File: src/rtl/pbus_pkg.sv
// ---------------------------------------------------------------------------
// pbus_pkg
//   Shared definitions for the 8-bit peripheral register bus (cs/rw/AD/DI/DO).
//   Used by the bus master, by peripheral models and by benches so that the
//   state encoding and the read/write polarity are defined in exactly one place.
//
//   Contents:
//     pbus_state_e : master sequencing states IDLE, ISSUE, DRAIN, RESP
//     PBUS_DW      : bus data width (one byte per bus cycle)
//     PBUS_RD/WR   : encodings of the rw strobe (1 = read, 0 = write)
// ---------------------------------------------------------------------------
package pbus_pkg;

  localparam int PBUS_DW = 8;

  localparam logic PBUS_RD = 1'b1;
  localparam logic PBUS_WR = 1'b0;

  typedef enum logic [1:0] {
    IDLE  = 2'd0,
    ISSUE = 2'd1,
    DRAIN = 2'd2,
    RESP  = 2'd3
  } pbus_state_e;

endpackage

File: src/rtl/periph_bus_master.sv
// ---------------------------------------------------------------------------
// periph_bus_master
//   Initiator for the 8-bit peripheral register bus. One word request
//   (BYTES bytes, read or write) taken on a valid/ready port is expanded into
//   BYTES back-to-back byte cycles at ascending (wrapping) addresses. Read
//   bytes come back one cycle after their select and are assembled into a
//   single word; a completion is returned on a valid/ready response port.
//
//   Byte 0 is the most significant byte of the word and goes to the base
//   address; byte k sits at word[8*(BYTES-k)-1 -: 8] and address base+k.
//
//   Parameters
//     AW     peripheral address width (addresses wrap modulo 2**AW)
//     BYTES  bytes per word transfer (>= 1)
//
//   Ports
//     clk, rst             clock, synchronous active-high reset
//     req_valid/req_ready  request handshake
//     req_rw               1 = read, 0 = write
//     req_addr             base byte address
//     req_wdata            write word
//     rsp_valid/rsp_ready  response handshake (one per request)
//     rsp_rdata            assembled read word, 0 for writes
//     bus_cs               peripheral select, one cycle per byte
//     bus_rw               1 = read cycle (idles high)
//     bus_ad               byte address (holds last value between transfers)
//     bus_do               write byte to peripheral, 0 on reads and idle
//     bus_di               registered read byte from peripheral
//
//   All outputs are registered. A reset mid-transfer abandons the transfer:
//   the select drops the cycle after the reset edge and no response is made.
// ---------------------------------------------------------------------------
module periph_bus_master
  import pbus_pkg::*;
#(
  parameter int AW    = 3,
  parameter int BYTES = 4
) (
  input  logic                     clk,
  input  logic                     rst,
  input  logic                     req_valid,
  output logic                     req_ready,
  input  logic                     req_rw,
  input  logic [AW-1:0]            req_addr,
  input  logic [PBUS_DW*BYTES-1:0] req_wdata,
  output logic                     rsp_valid,
  input  logic                     rsp_ready,
  output logic [PBUS_DW*BYTES-1:0] rsp_rdata,
  output logic                     bus_cs,
  output logic                     bus_rw,
  output logic [AW-1:0]            bus_ad,
  output logic [PBUS_DW-1:0]       bus_do,
  input  logic [PBUS_DW-1:0]       bus_di
);

  localparam int WW = PBUS_DW * BYTES;
  localparam int CW = $clog2(BYTES + 1);
  localparam logic [CW-1:0] LAST_CNT = CW'(BYTES);

  pbus_state_e     state;
  logic            rw_q;       // latched direction of the transfer in flight
  logic [CW-1:0]   cnt;        // number of byte cycles issued so far
  logic            rd_vld_p1;  // bus_di carries a read byte this cycle
  logic [WW-1:0]   wsh;        // remaining write bytes, next one at the top
  logic [WW-1:0]   rsh;        // read bytes collected so far, newest at the bottom

  // Append one byte at the bottom of the word, pushing older bytes upward so
  // that the first byte collected ends up in the most significant slot.
  function automatic logic [WW-1:0] shift_in(input logic [WW-1:0] w,
                                             input logic [PBUS_DW-1:0] b);
    logic [WW-1:0] r;
    r = w << PBUS_DW;
    r[PBUS_DW-1:0] = b;
    return r;
  endfunction

  // -------------------------------------------------------------------------
  // Control and output registers
  // -------------------------------------------------------------------------
  always_ff @(posedge clk) begin
    if (rst) begin
      state     <= IDLE;
      req_ready <= 1'b1;
      rsp_valid <= 1'b0;
      rsp_rdata <= '0;
      bus_cs    <= 1'b0;
      bus_rw    <= PBUS_RD;
      bus_ad    <= '0;
      bus_do    <= '0;
      cnt       <= '0;
      rw_q      <= PBUS_RD;
      rd_vld_p1 <= 1'b0;
    end else begin
      // A read select this cycle means the peripheral presents data next cycle.
      rd_vld_p1 <= bus_cs && (bus_rw == PBUS_RD);

      case (state)
        IDLE: begin
          // req_ready is high throughout IDLE, so valid alone is the handshake.
          if (req_valid) begin
            req_ready <= 1'b0;
            rw_q      <= req_rw;
            state     <= ISSUE;
            bus_cs    <= 1'b1;
            bus_rw    <= req_rw;
            bus_ad    <= req_addr;
            bus_do    <= (req_rw == PBUS_RD) ? '0 : req_wdata[WW-1 -: PBUS_DW];
            cnt       <= CW'(1);
          end
        end

        ISSUE: begin
          if (cnt == LAST_CNT) begin
            bus_cs <= 1'b0;
            bus_rw <= PBUS_RD;
            bus_do <= '0;
            if (rw_q == PBUS_WR) begin
              // Writes complete as soon as the last byte has been presented.
              state     <= RESP;
              rsp_valid <= 1'b1;
              rsp_rdata <= '0;
            end else begin
              state <= DRAIN;
            end
          end else begin
            bus_ad <= bus_ad + AW'(1);
            bus_do <= (rw_q == PBUS_RD) ? '0 : wsh[WW-1 -: PBUS_DW];
            cnt    <= cnt + CW'(1);
          end
        end

        DRAIN: begin
          // The last read byte is on bus_di now; fold it in on the way out.
          state     <= RESP;
          rsp_valid <= 1'b1;
          rsp_rdata <= shift_in(rsh, bus_di);
        end

        RESP: begin
          if (rsp_ready) begin
            rsp_valid <= 1'b0;
            req_ready <= 1'b1;
            state     <= IDLE;
          end
        end

        default: state <= IDLE;
      endcase
    end
  end

  // -------------------------------------------------------------------------
  // Data shift registers (no reset: contents are fully overwritten per transfer)
  // -------------------------------------------------------------------------
  always_ff @(posedge clk) begin
    if (state == IDLE) begin
      wsh <= req_wdata << PBUS_DW;
    end else if (state == ISSUE) begin
      wsh <= wsh << PBUS_DW;
    end
    if (rd_vld_p1) begin
      rsh <= shift_in(rsh, bus_di);
    end
  end

endmodule

File: config.mk
export PLATFORM = ihp-sg13g2
export DESIGN_NAME = periph_bus_master
export DESIGN_NICKNAME = d
export VERILOG_FILES = /design/src/rtl/pbus_pkg.sv /design/src/rtl/periph_bus_master.sv
export SDC_FILE = /design/constraint.sdc
export NUM_CORES = 1
export LEC_CHECK = 0
export ABC_AREA = 1
export ABC_CLOCK_PERIOD_IN_PS = 1800
export BUFFER_PORTS_ARGS = -buffer_cell sg13g2_buf_2
export CAP_MARGIN = 20
export CORE_ASPECT_RATIO = 0.9
export CORE_MARGIN = 35
export CORE_UTILIZATION = 40
export DETAILED_ROUTE_END_ITERATION = 8
export PLACE_DENSITY = 0.74
export SYNTH_ARGS = -nofsm -noshare
export SYNTH_HDL_FRONTEND = slang
export SYNTH_SLANG_ARGS = --single-unit
File: constraint.sdc
create_clock -name clk -period 1.8 [get_ports clk]
set_clock_uncertainty 0.2 [all_clocks]
set_input_delay 0.09 -clock clk [delete_from_list [all_inputs] [get_ports clk]]
set_output_delay 0.09 -clock clk [all_outputs]
set_load 0.05 [all_outputs]
Yosys cells after proc, flatten, opt, wreduce, memory -nomap -nowiden. Cells that the tools add are included.

Add/subtract/negate cells: 2. Eq/ne operators: 9. Multiplexer cells: 34. Reductions and logical operators: 14.

Operator list (number): $mux 32 (4); $pmux 32 s2 (1); $mux 8 (4); $pmux 8 s2 (1); $reduce_and 3->1 (5); $mux 3 (4); $pmux 3 s2 (2); $mux 1 (10); $ne 2x2->1 const B (5); $pmux 2 s4 (1); $add 3x1->3 const B (2); $mux 2 (3); $pmux 1 s2 (3); $reduce_bool 2->1 (3); $eq 2x2->1 const B (2); $reduce_and 2->1 (2); $reduce_and 4->1 (1); $eq 3x3->1 const B (1); $pmux 1 s3 (1); $reduce_bool 3->1 (1); $eq 2x1->1 const B (1); $logic_not 2->1 (1); $logic_and 1x1->1 (1).

Register bits after elaboration: 102. Output and inout port bits: 47. Logic and storage cells: 72.

Depth between registers and ports, before layout. Gate-level depths: netlist of the first run.

Depth after elaboration: 3. Gate-level depth with buffers: 9. Depth with buffers taken out: 8.

Worst setup path after synthesis of the first run. No wires, ideal clock.

Path type: reg2reg. Start: register state[1]. End: register bus_do[4]. Setup time: 0.124 ns. Arrival: 0.775 ns. Path slack: 0.701 ns. Stages on the path, launching flop included: 8. Path buffers: 2. Path through: dfrbpq_1 -> inv_8 -> nand2_2 -> inv_2 -> buf_8 -> buf_16 -> nand4_1 -> a21oi_1.

Longest elaborated chain between the ends: 3.

Ends and longest elaborated chain: from (decl) (line periph_bus_master.sv:60) `pbus_state_e state;`; from (signal assigned) (line periph_bus_master.sv:82) `state <= IDLE;`; from (signal assigned) (line periph_bus_master.sv:103) `state <= ISSUE;`; from (signal assigned) (line periph_bus_master.sv:119) `state <= RESP;`; $eq 2x1->1 / $logic_not 2->1 (equally long branches) (line periph_bus_master.sv:97) `case (state)`; $reduce_bool 2->1 (no source line) / $ne 2x2->1 (equally long branches); $reduce_and 2->1 (no source line); to (signal assigned) (line periph_bus_master.sv:107) `bus_do <= (req_rw == PBUS_RD) ? '0 : req_wdata[WW-1 -: PBUS_DW];`; to (signal assigned) (line periph_bus_master.sv:127) `bus_do <= (rw_q == PBUS_RD) ? '0 : wsh[WW-1 -: PBUS_DW];`; to (decl) (line periph_bus_master.sv:52) `output logic [PBUS_DW-1:0] bus_do,`.

Parallel ways exist; a longest one is shown, timed or not. A chain may end at the register's enable or synchronous reset.

Worst setup path in the final report of the first run.
Start: register state[1]. End: register rw_q.

Longest elaborated chain between the ends: 2.

Ends and longest elaborated chain: $logic_not 2->1 (line periph_bus_master.sv:97); $reduce_and 2->1 (no source line); to (signal assigned) (line periph_bus_master.sv:102) `rw_q <= req_rw;`; to (decl) (line periph_bus_master.sv:61) `logic rw_q;`.

Every way passes these cells.

==> results of run 1 <==
[layer usage]
metal | track usage [%] | vias to the layer above | share of wire [%]
Metal5 | 0 | - | 0
Metal3 | 7.83 | 92 | 39
Metal4 | 0 | 0 | 2.5
Metal1 | - | 2183 | -
Metal2 | 15.4 | 1817 | 59
[worst min-delay path: cells and delay by family (launching register included)]
| kind | cells | cell delay [ns] |
|---|---|---|
| AOI/OAI and AO/OA | 1 | 0.05 |
| DFF | 1 | 0.18 |
| buffers and inverters | 1 | 0.03 |
[cells by family (layout without fill, tap and decap cells)]
kind of cell / Yosys count / after routing / share of synthesized area [%]
buf+inv: 66 / 254 / 6.10
other cells: 1 / 102 / 0.0868
xor+xnor: 1 / 1 / 0.174
compound gates: 90 / 90 / 9.89
mux: 8 / 8 / 1.74
simple gates: 227 / 227 / 22.3
flops: 102 / 102 / 59.8
[path summary, 6_finish.rpt]
kind	end	start	slack [ns]
min	wsh[11]	wsh[11]	0.09
min reg2reg	wsh[11]	wsh[11]	0.09
max reg2reg	rw_q	state[1]	0.22
max	rw_q	state[1]	0.22
[what timing repair did]
item	CTS	global route
hold endpoints to repair	66	0
gates resized for setup	0	0
hold buffers	49	0
[power by group]
| group | internal (mW) | switching [mW] |
|---|---|---|
| clock | 1.35 | 0.668 |
| combinational | 0.390 | 0.622 |
| sequential | 3.72 | 0.207 |
[placed cells by master (no fill, tap or decap)]
cell type,n
nand4_1,8
mux2_1,8
nor2_2,4
nor3_1,2
buf_1,46
nor3_2,1
inv_1,46
xor2_1,1
a21o_1,1
nand3b_1,1
and3_1,1
nand2_2,6
nand2_1,116
a21oi_2,1
buf_8,1
nor2b_1,10
buf_2,94
o21ai_1,29
nand3_1,54
a22oi_1,1
inv_2,1
inv_8,1
nand2b_2,1
dfrbpq_1,102
nor2_1,22
buf_16,16
nand2b_1,1
a21oi_1,58
tiehi,102
dlygate4sd3_1,49
[registers in the layout, summed over array words and instances, names as in the netlist]
name and flops:
bus_ad 3, bus_cs 1, bus_do 8, bus_rw 1, cnt 3, rd_vld_p1 1, req_ready 1, rsh 24
rsp_rdata 32, rsp_valid 1, rw_q 1, state 2, wsh 24
[cell type report]
cell class	count	area (um^2)	share of cell area (%)
tie	102	740	6.38
inverter	38	221	1.91
sequential	102	5000	43.1
multi-input combinational	326	2850	24.6
timing repair buffer	189	1990	17.1
clock inverter	10	54.4	0.469
clock buffer	17	749	6.46
[through the flow]
step | cell area (um^2) | hold slack [ns] | total power [mW] | utilization (%)
floorplan | 9100 | -0.0144 | 4.56 | -
global placement | 9990 | 0.0569 | 4.85 | 49.6
detailed placement | 9990 | 0.0602 | 4.90 | 49.6
CTS | 11600 | 0.0946 | 7.00 | 57.6
global route | 11600 | 0.115 | 7.21 | 57.6
finish | 11600 | 0.0913 | 6.96 | 57.6
==> metrics.txt, run 1 <==
GRT Resource Usage Total=5.60%; Buf/Inv on CP=2; Worst-Margin Slew=0.228 ns; critical path's largest stage delay=0.40 ns; Core Region=20100 um^2; # placed instances=708; #FFs+latches synth=102; first-pass GRT wire length=29.2 mm; Tap Count=0; Root Buffer=buf_8; crit start category=flop; Hold Path Depth=2; routed wire length=19.4 mm; Routed Antenna Nets=0; CP arrival=1.54 ns; Post-Synthesis Cells=495; leading cell types by total area after synthesis=dfrbpq_1, nand2_1, a21oi_1; critical path type=flop to flop; Residual DRC=0; outcome=finished with violations; FMAX=633 MHz; family with the most delay on the worst path=buffers and inverters; worst-path cell chain=nor2_2, nand2_2, inv_1, a21oi_1, dlygate4sd3_1, o21ai_1; CP Max Fanout=8; WP data required=1.76 ns; final worst slack=0.221 ns; routed wl Metal3=7.50 mm; DR vias/cell=5.22; Reg2Reg Depth=6; Starting Density=41.5%; DR iter-0 viols=257; minimum clock period=1.58 ns; Post-CTS Setup Bufs=0; Via Count=4092; YS warnings=1; Skew-Pair Late Insertion Delay=0.29 ns; Critical Path Stages=6; RD Place Congestion=0.518; top cells by instance count after synthesis=nand2_1, dfrbpq_1, a21oi_1; synth unique cells=30; io pins=95; IO buf count=94; Die Area=46100 um^2; worst IR drop on VDD=0.0113 V; layout cell share with drive strength beyond 1=16.1%; Metal2 WL=11.4 mm; Yosys top cell by area=dfrbpq_1; Pleak=614 nW; clock-pin slew on the worst setup and hold paths=0.03 ns; Power Density=600 nW/um^2; initial antenna violation count=0; Max-slew headroom=90.9%; syn avg cell area=16.9 um^2; Nets=824; Crit. End Element=flop; Final TNS setup=0 ns; sequential area share after synthesis=59.8%; Max Root-Sink Buffers=2; Post-Place Setup Slack=0.359 ns; CTS Buf Count=17; slowest CP cell=dlygate4sd3_1; Tcrit/Tclk final=87.7%; area fraction of the dominant cell type after synthesis=59.8%; Synth Flop Type=dfrbpq_1; max-fanout violation count=1; vias in the first global route=4287; TritonCTS clock tree=built; row count=35; overflow left after global routing=0; 1st-pass router iterations=4; Tightest Hold Check Type=flop to flop; cell with the most instances after synthesis=nand2_1; RSZ-0062 raised after global routing=false; die width=222 um; Max-cap violations=0; H-tree depth=4; clock sinks=102; Pins Over Slew Limit=0; violated checks=fanout limit; fill count=1053; Post-Layout Cell Count=784; die height=207 um; Routed Metal4 length=489 um; Area Overhead vs Synth=38.7%; ANT cells=0; endpoints failing setup=0; largest net degree at the start of global routing=17; Routed wire per std cell=24.8 um; Fin. Hold Viols=0; hpwl dp=15.1 mm; Post-Syn Area=8360 um^2
Power figures use the tool's default switching activity.
==> run 2, diff against run 1 <==
==> constraint.sdc (replaced) <==
create_clock -name clk -period 1.8 [get_ports clk]
set_clock_uncertainty 0.2 [all_clocks]
set_input_delay 0.18 -clock clk [delete_from_list [all_inputs] [get_ports clk]]
set_output_delay 0.18 -clock clk [all_outputs]
set_load 0.05 [all_outputs]
==> metrics.txt, run 2 (synthesis results as in run 1) <==
Starting Density=41.5% (unchanged); minimum clock period=1.50 ns (-0.0794 ns); IO buf count=94 (unchanged); Die Area=46100 um^2 (unchanged); Routed Antenna Nets=0 (unchanged); io pins=95 (unchanged); Max Root-Sink Buffers=2 (unchanged); family with the most delay on the worst path=buffers and inverters; Max-cap violations=0 (unchanged); Routed wire per std cell=24.5 um (-1.2%); Top reg by flops=rsp_rdata; Pleak=612 nW (-0.31%); WP data required=1.76 ns (about the same); H-tree depth=4 (unchanged); critical path's largest stage delay=0.29 ns (-0.11 ns); clock-pin slew on the worst setup and hold paths=0.03 ns (about the same); cell area after layout=11600 um^2 (-0.28%); TritonCTS clock tree=built; Via Count=4011 (-2.0%); CP arrival=1.46 ns (-0.08 ns); DR vias/cell=5.14 (-1.6%); Area Overhead vs Synth=38.3%; RSZ-0062 raised after global routing=false; die width=222 um (unchanged); worst IR drop on VDD=0.00590 V (-48%); Metal2 WL=11.3 mm (-0.63%); row count=35 (unchanged); Fin. Hold Viols=0 (unchanged); Multi-input gate area=2850 um^2 (unchanged); R2R Path End=rsp_rdata[2]; die height=207 um (unchanged); Final TNS setup=0 ns (unchanged); Clk pwr share=29.0% (about the same); Resized Gates After CTS=0 (unchanged); largest net degree at the start of global routing=17 (unchanged); first-pass GRT wire length=29.0 mm (-0.76%); sw frac=21.5% (about the same); Top cell by count, worst path=buf_1; endpoints failing setup=0 (unchanged); max-fanout violation count=1 (unchanged); fill count=1070 (+1.6%); Nets=821 (-0.36%); Max-slew headroom=90.4% (-0.48 points); vias in the first global route=4228 (-1.4%); Int Pwr=5.46 mW (about the same); ANT cells=0 (unchanged); crit path to=rsp_rdata[2]; violated checks=fanout limit; clock sinks=102 (unchanged); crit start category=flop; commonest non-fill, non-tap cell in the layout=nand2_1; Core Region=20100 um^2 (unchanged); most frequent cells in the layout=nand2_1, dfrbpq_1, tiehi; RD Place Congestion=0.519 (about the same); Worst-Margin Slew=0.240 ns (+0.0121 ns); layout cell share with drive strength beyond 1=16.3% (+0.19 points); Regs by FF count=rsp_rdata (32), rsh (24), wsh (24); DR iter-0 viols=246 (-4.3%); Reg2Reg Depth=7 (+1); slowest CP cell=dfrbpq_1; overflow left after global routing=0 (unchanged); register area=5000 um^2 (unchanged); GRT Resource Usage Total=5.50% (-0.099 points); Net Sw Power=1.49 mW (-0.19%); register-to-register setup slack=0.30 ns (+0.08 ns); Tap Count=0 (unchanged); initial antenna violation count=0 (unchanged); max FFs per register=32 (unchanged); CTS Buf Count=17 (unchanged); Post-CTS Setup Bufs=0 (unchanged); Buf/Inv on CP=4 (+2); dpl cell area=9990 um^2 (unchanged); total power draw=6.95 mW (about the same); Gate power share=14.4% (about the same); worst-path cell chain=inv_8, nor2_2, inv_1, buf_1, buf_1, nand3_1, a21oi_1; Power Density=601 nW/um^2 (+0.19%); Tcrit/Tclk final=83.3% (-4.4 points); 1st-pass router iterations=4 (unchanged); Root Buffer=buf_8; critical path type=flop to flop; FMAX=667 MHz (+5.3%); Skew-Pair Late Insertion Delay=0.29 ns (about the same); Worst Setup SP=state[1]; Critical Path Stages=7 (+1); hold slack=0.0932 ns (+0.00184 ns); routed wire length=19.1 mm (-1.6%); reg-to-reg startpoint=state[1]; Residual DRC=0 (unchanged); Pins Over Slew Limit=0 (unchanged); part of the power in registers=56.6% (about the same); routed wl Metal3=7.46 mm (-0.60%); outcome=finished with violations; Routed Metal4 length=297 um (-39%); hpwl dp=15.0 mm (-0.38%); Tightest Hold Check Type=flop to flop; Crit. End Element=flop; CP Max Fanout=8 (unchanged)
==> run 2: cell type report <==
class	count	area share, %
flip-flops and latches	102	43.2
repair buffers	186	16.9
inverters	38	1.91
tie cells	102	6.40
clock buffers	17	6.48
multi-input cells	326	24.6
clock inverters	10	0.471
==> run 2: worst reg2reg max path, stage by stage (launching register included) <==
cell      delay (ns)
dfrbpq_1        0.29
inv_8           0.05
nor2_2          0.07
inv_1           0.14
buf_1           0.18
buf_1           0.20
nand3_1         0.14
a21oi_1         0.10
==> run 2: power by group through the flow <==
stage | Clock (mW) | Combinational [mW] | Sequential, mW
2_1_floorplan | 0 | 0.489 | 4.07
3_3_place_gp | 0 | 0.901 | 3.95
3_5_place_dp | 0 | 0.932 | 3.97
4_1_cts | 2.06 | 1.00 | 3.94
5_1_grt | 2.13 | 1.10 | 3.97
6_report | 2.02 | 0.998 | 3.94
==> run 2: worst min-delay path by stage <==
stage,from,end,slack [ns],cells past startpoint
after floorplan,wsh[10],wsh[10],0.07,2
after detailed placement,wsh[8],wsh[8],0.08,2
after global routing,wsh[10],wsh[10],0.11,2
after global placement,wsh[10],wsh[10],0.08,2
final,wsh[15],wsh[15],0.09,2
after CTS,wsh[8],wsh[8],0.09,2
==> run 2: per-stage QoR <==
stage	util, %	cells	worst slack, ns
after CTS	57.4	781	0.272
after detailed placement	49.6	707	0.305
after global routing	57.4	781	0.165
after floorplan	-	596	0.701
after global placement	49.6	707	0.446
final	57.4	781	0.300
==> run 2: routing by layer <==
| layer | part of all wire [%] | track usage, % | vias to the layer above |
|---|---|---|---|
| Metal5 | 0 | 0 | - |
| Metal4 | 1.6 | 0 | 0 |
| Metal3 | 39 | 7.91 | 58 |
| Metal2 | 59 | 14.8 | 1776 |
| Metal1 | - | - | 2177 |
==> run 2: what timing repair did <==
action | CTS | global route
endpoints found under the setup margin | 0 | 0
hold buffers | 47 | 0
endpoints found under the hold margin | 59 | 0
==> run 3, diff against run 2 <==
Settings changed: ABC_CLOCK_PERIOD_IN_PS 1800 to 1260, PLACE_DENSITY 0.74 to 0.76.
Clock period 1.8 ns to 1.26 ns, I/O delays scaled along.
==> metrics.txt, run 3 (synthesis results as in run 1) <==
Max-cap violations=0 (unchanged); largest net degree at the start of global routing=17 (unchanged); initial antenna violation count=0 (unchanged); ANT cells=0 (unchanged); overflow left after global routing=0 (unchanged); layout cell share with drive strength beyond 1=18.3% (+2.0 points); Fin. Hold Viols=0 (unchanged); Regs by FF count=rsp_rdata (32), rsh (24), wsh (24); final worst slack=0.0634 ns (-0.237 ns); slowest CP cell=dfrbpq_2; Nets=829 (+0.97%); TritonCTS clock tree=built; Die Area=46100 um^2 (unchanged); reg-to-reg startpoint=state[1]; hpwl dp=14.9 mm (-1.0%); Pins Over Slew Limit=0 (unchanged); max-fanout violation count=1 (unchanged); row count=35 (unchanged); commonest non-fill, non-tap cell in the layout=nand2_1; Starting Density=41.5% (unchanged); outcome=finished with violations; most frequent cells in the layout=nand2_1, buf_2, tiehi; routed wl Metal3=7.98 mm (+7.0%); fill count=1048 (-2.1%); CP arrival=1.16 ns (-0.30 ns); Max-slew headroom=92.6% (+2.1 points); Root Buffer=buf_8; Area Overhead vs Synth=39.9%; sw frac=21.7% (+0.25 points); Layout Utilization=58.1% (+0.66 points); io pins=95 (unchanged); part of the power in registers=56.0% (-0.6 points); clock sinks=102 (unchanged); RD Place Congestion=0.516 (-0.54%); vias in the first global route=4371 (+3.4%); DR vias/cell=5.16 (+0.47%); WP data required=1.22 ns (-0.54 ns); Post-Layout Cell Count=789 (+1.0%); Post-Place Setup Slack=0.00279 ns (-0.302 ns); Multi-input gate area=2860 um^2 (+0.32%); worst IR drop on VDD=0.0272 V (+360%); worst-path cell chain=inv_8, nand2_2, buf_4, nand2b_2, buf_1, nor2_1, nor2b_1, a21oi_1; FMAX=836 MHz (+25%); Gate power share=14.8% (+0.4 points); Routed Metal4 length=477 um (+61%); Via Count=4071 (+1.5%); CP Max Fanout=7 (-1); violated checks=fanout limit; Net Sw Power=2.17 mW (+46%); RSZ-0062 raised after global routing=true; crit start category=flop; register-to-register setup slack=0.06 ns (-0.24 ns); Tap Count=0 (unchanged); Core Region=20100 um^2 (unchanged); Reg2Reg Depth=8 (+1); Skew-Pair Late Insertion Delay=0.30 ns (about the same); total power draw=10.0 mW (+44%); Tcrit/Tclk final=95.0% (+12 points); clock-pin slew on the worst setup and hold paths=0.03 ns (about the same); family with the most delay on the worst path=buffers and inverters; hold path startpoint=wsh[10]; Worst Setup SP=state[1]; Top reg by flops=rsp_rdata; register area=5000 um^2 (about the same); Int Pwr=7.82 mW (+43%); # placed instances=711 (+0.57%); Residual DRC=0 (unchanged); die width=222 um (unchanged); endpoints failing setup=0 (unchanged); Routed wire per std cell=24.8 um (+1.4%); Worst-Margin Slew=0.187 ns (-0.0533 ns); die height=207 um (unchanged); GRT Resource Usage Total=5.73% (+0.23 points); Power Density=855 nW/um^2 (+42%); CTS Buf Count=17 (unchanged); Crit. End Element=flop; max FFs per register=32 (unchanged); Critical Path Stages=8 (+1); H-tree depth=4 (unchanged); Clk pwr share=29.2% (+0.2 points); Max Root-Sink Buffers=2 (unchanged); critical path's largest stage delay=0.24 ns (-0.05 ns); first-pass GRT wire length=30.0 mm (+3.5%); Metal2 WL=11.1 mm (-2.0%); minimum clock period=1.20 ns (-0.303 ns); DR iter-0 viols=191 (-22%); Hold Path Depth=2 (unchanged); 1st-pass router iterations=4 (unchanged); Routed Antenna Nets=0 (unchanged); routed wire length=19.6 mm (+2.5%); Buf/Inv on CP=3 (-1); Pleak=609 nW (-0.41%); critical path type=flop to flop; Tightest Hold Check Type=flop to flop; IO buf count=94 (unchanged)
==> run 3: changes by cell type in the layout (fill, tap and decap cells not counted), moves of 2 or more <==
cell,delta
buf_1,-5
buf_8,+2
dfrbpq_2,+2
dfrbpq_1,-2
buf_2,+10
==> run 3: power groups by stage <==
stage	logic (mW)	registers, mW	clock network (mW)
2_1_floorplan	0.699	5.81	0
3_3_place_gp	1.32	5.62	0
3_5_place_dp	1.36	5.64	0
4_1_cts	1.47	5.61	2.95
5_1_grt	1.63	5.67	3.08
6_report	1.48	5.60	2.92
==> run 3: metal layers <==
metal | vias to the layer above | global-route usage [%] | part of all wire (%)
Metal1 | 2183 | - | -
Metal2 | 1825 | 14.9 | 57
Metal3 | 63 | 8.51 | 41
Metal4 | 0 | 0.208 | 2.4
Metal5 | - | 0 | 0
==> run 3: worst min-delay path, stage by stage, from the launching register on <==
cell,delay [ns]
dfrbpq_1,0.17
inv_1,0.04
o21ai_1,0.05
==> run 3: area by class of cell <==
type	count	share of cell area, %
clock buffer	17	6.41
inverter	38	1.92
timing repair buffer	194	17.7
multi-input combinational	326	24.4
sequential	102	42.7
clock inverter	10	0.465
tie	102	6.33
==> run 3: worst paths after layout <==
check / endpoint
worst max-delay path: bus_do[4]
worst min-delay path: wsh[10]
worst max register to register: bus_do[4]
worst min register to register: wsh[10]
==> run 3: timing repair <==
item / in CTS / in global routing
setup buffers: 0 / 4
endpoints found under the setup margin: 2 / 52
resized for setup: 1 / 8
hold buffers: 47 / 0
hold endpoints to repair: 65 / 0
pin swaps: 0 / 4
==> run 3: through the flow <==
| step | setup TNS (ns) | area, um^2 | hold WS, ns |
|---|---|---|---|
| after global placement | 0 | 10100 | 0.0800 |
| after global routing | -0.00764 | 11700 | 0.116 |
| after detailed placement | 0 | 10100 | 0.0821 |
| final | 0 | 11700 | 0.0910 |
| after floorplan | 0 | 9100 | 0.0216 |
| after CTS | 0 | 11600 | 0.0920 |
